`src/rtl/dmem_access_ctrl.sv`:
```
// Load/store sequencer for the byte-wide banked data memory.
// Splits byte/halfword/word requests into little-endian byte beats and returns one response.
module dmem_access_ctrl #(
  parameter int unsigned ADDR_W = 13,
  parameter int unsigned DATA_W = 32
) (
  input  logic              clk,
  input  logic              reset,
  input  logic              req_valid,
  output logic              req_ready,
  input  logic              req_write,
  input  logic [1:0]        req_size,
  input  logic              req_signed,
  input  logic [ADDR_W-1:0] req_addr,
  input  logic [DATA_W-1:0] req_wdata,
  output logic              resp_valid,
  output logic              resp_error,
  output logic [DATA_W-1:0] resp_rdata,
  output logic              mem_en,
  output logic              mem_read_write,
  output logic [ADDR_W-1:0] mem_addr,
  output logic [DATA_W-1:0] mem_data_in,
  input  logic [7:0]        mem_data_out
);

  localparam int unsigned BYTE_W = 8;

  typedef enum logic [2:0] {
    IDLE       = 3'd0,
    WR_BEAT    = 3'd1,
    RD_ISSUE   = 3'd2,
    RD_CAPTURE = 3'd3,
    DONE       = 3'd4
  } state_t;

  state_t              state;
  logic                write_q;
  logic [1:0]          size_q;
  logic                signed_q;
  logic [ADDR_W-1:0]   addr_q;
  logic [DATA_W-1:0]   wdata_q;
  logic [DATA_W-1:0]   rbuf_q;
  logic [1:0]          beat_q;

  logic                accept;
  logic                misaligned;
  logic                last_beat;
  logic [1:0]          beat_nxt;
  logic [ADDR_W-1:0]   addr_nxt;
  logic [DATA_W-1:0]   rbuf_nxt;
  logic [DATA_W-1:0]   load_result;

  assign accept     = req_valid && req_ready;
  assign misaligned = (req_size == 2'd3) ||
                      ((req_size == 2'd2) && (req_addr[1:0] != 2'b00)) ||
                      ((req_size == 2'd1) && req_addr[0]);
  assign beat_nxt   = beat_q + 2'd1;
  assign addr_nxt   = addr_q + ADDR_W'(beat_nxt);
  assign last_beat  = (beat_q == ((size_q == 2'd2) ? 2'd3 :
                                  (size_q == 2'd1) ? 2'd1 : 2'd0));

  // Assembly register including the byte arriving this cycle, so the
  // final capture can produce the response on the same edge.
  always_comb begin
    rbuf_nxt = rbuf_q;
    rbuf_nxt[BYTE_W*beat_q +: BYTE_W] = mem_data_out;
  end

  always_comb begin
    load_result = rbuf_nxt;
    case (size_q)
      2'd0:    load_result = {{(DATA_W-8){signed_q & rbuf_nxt[7]}}, rbuf_nxt[7:0]};
      2'd1:    load_result = {{(DATA_W-16){signed_q & rbuf_nxt[15]}}, rbuf_nxt[15:0]};
      default: load_result = rbuf_nxt;
    endcase
  end

  always_ff @(posedge clk) begin
    if (reset) begin
      state          <= IDLE;
      req_ready      <= 1'b0;
      resp_valid     <= 1'b0;
      resp_error     <= 1'b0;
      resp_rdata     <= '0;
      mem_en         <= 1'b0;
      mem_read_write <= 1'b0;
      mem_addr       <= '0;
      mem_data_in    <= '0;
      write_q        <= 1'b0;
      size_q         <= 2'd0;
      signed_q       <= 1'b0;
      addr_q         <= '0;
      wdata_q        <= '0;
      rbuf_q         <= '0;
      beat_q         <= 2'd0;
    end else begin
      case (state)
        IDLE: begin
          req_ready <= 1'b1;
          if (accept) begin
            req_ready <= 1'b0;
            write_q   <= req_write;
            size_q    <= req_size;
            signed_q  <= req_signed;
            addr_q    <= req_addr;
            wdata_q   <= req_wdata;
            rbuf_q    <= '0;
            beat_q    <= 2'd0;
            if (misaligned) begin
              state      <= DONE;
              resp_valid <= 1'b1;
              resp_error <= 1'b1;
            end else begin
              state          <= req_write ? WR_BEAT : RD_ISSUE;
              mem_en         <= 1'b1;
              mem_read_write <= req_write;
              mem_addr       <= req_addr;
              mem_data_in    <= req_write ? DATA_W'(req_wdata[7:0]) : '0;
            end
          end
        end
        WR_BEAT: begin
          if (last_beat) begin
            state          <= DONE;
            mem_en         <= 1'b0;
            mem_read_write <= 1'b0;
            mem_addr       <= '0;
            mem_data_in    <= '0;
            resp_valid     <= 1'b1;
          end else begin
            beat_q      <= beat_nxt;
            mem_addr    <= addr_nxt;
            mem_data_in <= DATA_W'(wdata_q[BYTE_W*beat_nxt +: BYTE_W]);
          end
        end
        RD_ISSUE: begin
          state    <= RD_CAPTURE;
          mem_en   <= 1'b0;
          mem_addr <= '0;
        end
        RD_CAPTURE: begin
          rbuf_q <= rbuf_nxt;
          if (last_beat) begin
            state      <= DONE;
            resp_valid <= 1'b1;
            resp_rdata <= load_result;
          end else begin
            state    <= RD_ISSUE;
            beat_q   <= beat_nxt;
            mem_en   <= 1'b1;
            mem_addr <= addr_nxt;
          end
        end
        DONE: begin
          state      <= IDLE;
          resp_valid <= 1'b0;
          resp_error <= 1'b0;
          resp_rdata <= '0;
          req_ready  <= 1'b1;
        end
        default: state <= IDLE;
      endcase
    end
  end

endmodule

```
`config.mk`:
```
export PLATFORM = ihp-sg13g2
export DESIGN_NAME = dmem_access_ctrl
export DESIGN_NICKNAME = d
export VERILOG_FILES = /design/src/rtl/dmem_access_ctrl.sv
export SDC_FILE = /design/constraint.sdc
export NUM_CORES = 1
export LEC_CHECK = 0
export ABC_AREA = 1
export CAP_MARGIN = 20
export CORE_MARGIN = 25
export CORE_UTILIZATION = 65
export DETAILED_ROUTE_END_ITERATION = 10
export DONT_BUFFER_PORTS = 1
export MAX_ROUTING_LAYER = Metal4
export PLACE_DENSITY_LB_ADDON = 0.2
export SYNTH_ARGS = -nofsm -noshare
export SYNTH_HDL_FRONTEND = slang
export SYNTH_SLANG_ARGS = --single-unit
```
`constraint.sdc`:
```
create_clock -name clk -period 2.4 [get_ports clk]
set_clock_uncertainty 0.1 [all_clocks]
set_input_delay 0.72 -clock clk [delete_from_list [all_inputs] [get_ports clk]]
set_output_delay 0.72 -clock clk [all_outputs]
set_load 0.005 [all_outputs]
```
==> flow_metrics.tcl, run 1 <==
set metrics [dict create \
    setup_viol 0 \
    clk_pin_slew_ps 30 \
    maxCapViolations 0 \
    leakage_nw 346 \
    cts.sinks 143 \
    die_h_um 192 \
    final_cell_mix "a21oi_1, dfrbpq_1, tiehi" \
    maxSlewHeadroom_pct 84.1 \
    overflow 0 \
    critPathRequiredTime_ps 2530 \
    synthDistinctLibCells 30 \
    syn_avg_cell_area_um2 15.1 \
    worstMarginPinSlew_ps 399 \
    grt_max_degree 56 \
    numCtsBuffers 49 \
    syn_area_um2 13000 \
    power_density_nw_per_um2 432 \
    violations "max-fanout violations" \
    period_share_pct 82.2 \
    cts_tree "done" \
    preCtsSetupSlack_ps 354 \
    endpoint_kind "flip-flop" \
    antenna_cells 0 \
    fmax_mhz 507 \
    post_drt_via_cell_ratio 5.80 \
    start_kind "flip-flop" \
    wirelength_um 27400 \
    mostFrequentLayoutCell "a21oi_1" \
    rsz0062_at_grt "no" \
    clock_path_buffers 3 \
    finalHoldViolations 0 \
    critPathMaxStageDelay_ps 330 \
    synthCells 862 \
    first_global_vias 6478 \
    tns_ps 0 \
    hold_path_class "flip-flop to flip-flop" \
    vias 6294 \
    path_cells "nand2_2, inv_4, a21oi_1, nor3_1, a21o_1, nand2_1, nor2_1, buf_1, buf_1, nand2b_1, a21oi_1" \
    whs_ps 196 \
    postCtsSetupRepairBufs 0 \
    die_area_um2 36700 \
    final_antenna_net_count 0 \
    drt_iter0_markers 448 \
    power_mw 6.78 \
    gp_congestion 0.659 \
    die_w_um 192 \
    clk_latency_ps 370 \
    antenna_found_initial 0 \
    io_buffers 0 \
    final_util_pct 79.4 \
    fin_cells 1086 \
    cp_data_arrival_time_ps 2110 \
    syn2layout_area_growth_pct 20.3 \
    tap_cells 0 \
    wl_per_cell_um 25.3 \
    fin_crit_ps 1970 \
    outcome "complete, but fails checks" \
    yosysWarnings 1 \
    dp_hpwl_um 20700 \
    dr.pass1.iters 5 \
    slew_viol_final 0 \
    yosysSeqAreaShare_pct 53.8 \
    placedCellCount 1022 \
    cts_resized 0 \
    drc_errors 0 \
    layout-drive-gt1-share_pct 6.72 \
    ys_seq_elements 143 \
    irDropWorstVdd_mv 7.01 \
    io_pins 142 \
    initial_utilization_pct 66.0 \
    crit_slowest_cell "nor2_1" \
    nets 1133 \
    post_dp_cell_area_um2 14100 \
    final_cell_area_um2 15700 \
    drv_fanout 1 \
    root_buffer "buf_8" \
    htree_num_levels 5 \
    timing.final.ws_setup_ps 427 \
    design.core.area_um2 19700 \
    grt.total_usage_pct 14.0 \
    rows 37 \
    grt_pass1_wl_um 42800 \
    hold_buffers 0 \
    crit_type "flip-flop to flip-flop" \
    r2r_setup_slack_ps 430 \
    worst-path-max-fanout 8 \
]
[where the power goes]
part	switching [mW]	internal [mW]
Sequential	0.0759	3.44
Clock	0.864	1.99
Combinational	0.281	0.119
[critical path: cells and delay by family (launching register included)]
kind | cells | cell delay, ps
flops | 1 | 250
simple gates | 5 | 730
buf+inv | 3 | 470
compound gates | 3 | 280
[logic make-up after synthesis]
kind of cell              after synthesis  synth area share [%]
AOI/OAI and AO/OA                     314                  22.8
xor gates and xnor gates                5                 0.557
buffers and inverters                 166                  8.91
DFF                                   143                  53.8
other                                   2                 0.111
and+or+nand+nor                       232                  13.9
[cell usage after synthesis (all sizes together)]
| master | count | area (um2) |
|---|---|---|
| a21oi | 154 | 1410 |
| dfrbpq | 143 | 7010 |
| nand2 | 140 | 1030 |
| o21ai | 118 | 1070 |
| inv | 92 | 515 |
| buf | 74 | 646 |
| nor2 | 58 | 439 |
| a22oi | 32 | 347 |
| nand2b | 10 | 90.7 |
| nor3 | 7 | 85.3 |
| a221oi | 6 | 87.1 |
| nand3 | 6 | 54.4 |
| xnor2 | 5 | 72.6 |
| a21o | 4 | 50.8 |
| nor2b | 4 | 36.3 |
| and2 | 2 | 18.1 |
| nand4 | 2 | 21.8 |
| or2 | 2 | 18.1 |
| nor4 | 1 | 10.9 |
| tiehi | 1 | 7.26 |
| tielo | 1 | 7.26 |
[path summary, 6_finish.rpt]
check | start | to | cells after the start
max | beat_q[0] | resp_rdata[10] | 11
min | rbuf_q[22] | rbuf_q[22] | 2
max reg2reg | beat_q[0] | resp_rdata[10] | 11
min reg2reg | rbuf_q[22] | rbuf_q[22] | 2
[registers in the layout, indices dropped and copies added, names as in the netlist, 2 cells and up]
register / flops
addr_q: 13
resp_rdata: 32
wdata_q: 32
rbuf_q: 32
beat_q: 2
size_q: 2
state: 3
mem_addr: 13
mem_data_in: 8
[layer usage]
metal | track usage, % | vias up | wire [um]
Metal5 | - | - | 0
Metal4 | 0.208 | 0 | 999
Metal3 | 16.7 | 189 | 12700
Metal2 | 24.4 | 2868 | 13700
Metal1 | - | 3237 | -
[area by class of cell]
cell class / count / area, um2
clock buffers: 49 / 1500
clock inverters: 15 / 81.6
fillers: 825 / 4070
inverters: 92 / 515
multi-input cells: 551 / 4850
flip-flops and latches: 143 / 7010
tie cells: 167 / 1210
repair buffers: 69 / 506
No activity file was read; power rests on OpenSTA's default activity.
==> run 2, diff against run 1 <==
- CORE_UTILIZATION: 65 -> 62
- clock period: 2.4 -> 2.1 ns (I/O delays scaled with it)
==> run 2 against run 1 <==
Compared with the run above: the flow still finishes with violations (max-fanout violations); register-to-register slack lost 240 ps; non-clock buffer count down 2; count of clock-buffer cells in the layout unchanged; design area hardly changed; routed wire length shrank 0.12%; global-route usage down 0.68 points; sequential share of layout area about the same; fmax up 3.2%; core utilization shrank 1.9 points; worst setup slack got worse by 240 ps; die area increased by 3.6%; clock power up 14%; largest cell class unchanged; highest routed layer unchanged.
==> flow_metrics.tcl, run 2 (synthesized netlist as in run 1, its figures left out) <==
set metrics [dict create \
    power_frac_comb_pct 5.9 \
    drt_iter0_markers 415 \
    tns_ps 0 \
    power_density_nw_per_um2 494 \
    initial_utilization_pct 64.5 \
    intPower_mw 6.35 \
    wl_metal4_um 808 \
    violations "max-fanout violations" \
    crit_type "flip-flop to flip-flop" \
    reg_top3 "rbuf_q: 32 flops, resp_rdata: 32 flops, wdata_q: 32 flops" \
    antenna_cells 0 \
    wl_metal3_um 12600 \
    clk_pin_slew_ps 30 \
    power.switching_mw 1.39 \
    syn2layout_area_growth_pct 20.3 \
    wirelength_um 27400 \
    timing.final.ws_setup_ps 187 \
    leakage_nw 374 \
    design.core.area_um2 20200 \
    endpoint_kind "flip-flop" \
    tap_cells 0 \
    power_frac_clock_pct 42.1 \
    final_cell_mix "a21oi_1, dfrbpq_1, tiehi" \
    netSwitchingFraction_pct 18.0 \
    maxSlewHeadroom_pct 85.5 \
    grt_max_degree 56 \
    preCtsSetupSlack_ps 206 \
    cts.sinks 143 \
    drv_fanout 1 \
    nets 1131 \
    post_drt_via_cell_ratio 5.75 \
    setup_viol 0 \
    fmax_mhz 523 \
    cts_tree "done" \
    postCtsSetupRepairBufs 0 \
    worst-path-max-fanout 8 \
    overflow 0 \
    antenna_found_initial 0 \
    multi_input_area_um2 4850 \
    seq_area_um2 7010 \
    rows 37 \
    critPathRequiredTime_ps 2240 \
    outcome "complete, but fails checks" \
    fin_crit_ps 1910 \
    grt_pass1_wl_um 42600 \
    die_w_um 195 \
    root_buffer "buf_8" \
    drt-metal2-wl_um 14000 \
    worstMarginPinSlew_ps 363 \
    finalHoldViolations 0 \
    maxCapViolations 0 \
    numCtsBuffers 49 \
    first_global_vias 6375 \
    fillers 865 \
    layout-drive-gt1-share_pct 6.92 \
    die_area_um2 38000 \
    clock_path_buffers 3 \
    final_antenna_net_count 0 \
    die_h_um 195 \
    mostFrequentLayoutCell "a21oi_1" \
    dr.pass1.iters 5 \
    rsz0062_at_grt "no" \
    hold_path_class "flip-flop to flip-flop" \
    slew_viol_final 0 \
    cp_data_arrival_time_ps 2050 \
    gp_congestion 0.666 \
    irDropWorstVdd_mv 8.35 \
    drc_errors 0 \
    wl_per_cell_um 25.3 \
    period_share_pct 91.1 \
    clk_latency_ps 360 \
    dp_hpwl_um 20800 \
    io_pins 142 \
    start_kind "flip-flop" \
    io_buffers 0 \
    htree_num_levels 5 \
    vias 6229 \
    grt.total_usage_pct 13.4 \
    p_seq_share_pct 52.0 \
    hold_buffers 0 \
    cts_resized 0 \
]
-- run 2: cell count changes in the layout (fill, tap and decap cells not counted) --
cell,previous run,this run
buf_2,3,4
buf_4,0,1
buf_1,66,62
-- run 2: critical path, cell delays in order, from the launching register on --
cell and delay, ps:
dfrbpq_1 250, buf_1 160, inv_1 60, nor3_1 110, a21o_1 140, nand2_1 80
nor2_1 240, buf_1 240, buf_1 210, nand2b_1 120, a21oi_1 80
-- run 2: power groups by stage --
stage	registers, mW	clock network [mW]	logic [mW]
floorplan	4.02	0	0.356
global placement	4.06	0	0.426
detailed placement	4.06	0	0.437
CTS	4.03	3.27	0.444
global route	4.04	3.41	0.521
finish	4.03	3.26	0.458
-- run 2: metal layers --
| layer | track usage (%) | share of wire [%] | vias to the layer above |
|---|---|---|---|
| Metal3 | 15.6 | 46 | 151 |
| Metal2 | 23.7 | 51 | 2838 |
| Metal1 | - | - | 3240 |
| Metal4 | 0.103 | 2.9 | 0 |
| Metal5 | - | 0 | - |
-- run 2: worst paths after layout --
kind | start | endpoint | slack (ps) | cells after the start
max | beat_q[0] | resp_rdata[12] | 190 | 10
min | rbuf_q[5] | rbuf_q[5] | 190 | 2
max reg2reg | beat_q[0] | resp_rdata[12] | 190 | 10
min reg2reg | rbuf_q[5] | rbuf_q[5] | 190 | 2
-- run 2: layout make-up --
type / count / share of cell area [%]
Sequential cell: 143 / 44.7
Timing Repair Buffer: 67 / 3.20
Clock buffer: 49 / 9.60
Tie cell: 167 / 7.74
Clock inverter: 15 / 0.521
Multi-Input combinational cell: 551 / 30.9
Inverter: 92 / 3.29
-- run 2: stage by stage --
stage / cells / util (%) / hold slack (ps) / area (um2) / power [mW]
5_1_grt: 1084 / 77.5 / 214 / 15700 / 7.97
6_report: 1084 / 77.5 / 193 / 15700 / 7.74
3_3_place_gp: 1020 / 69.7 / 184 / 14100 / 4.48
2_1_floorplan: 1027 / - / 178 / 14200 / 4.37
3_5_place_dp: 1020 / 69.7 / 190 / 14100 / 4.50
4_1_cts: 1084 / 77.5 / 198 / 15700 / 7.75
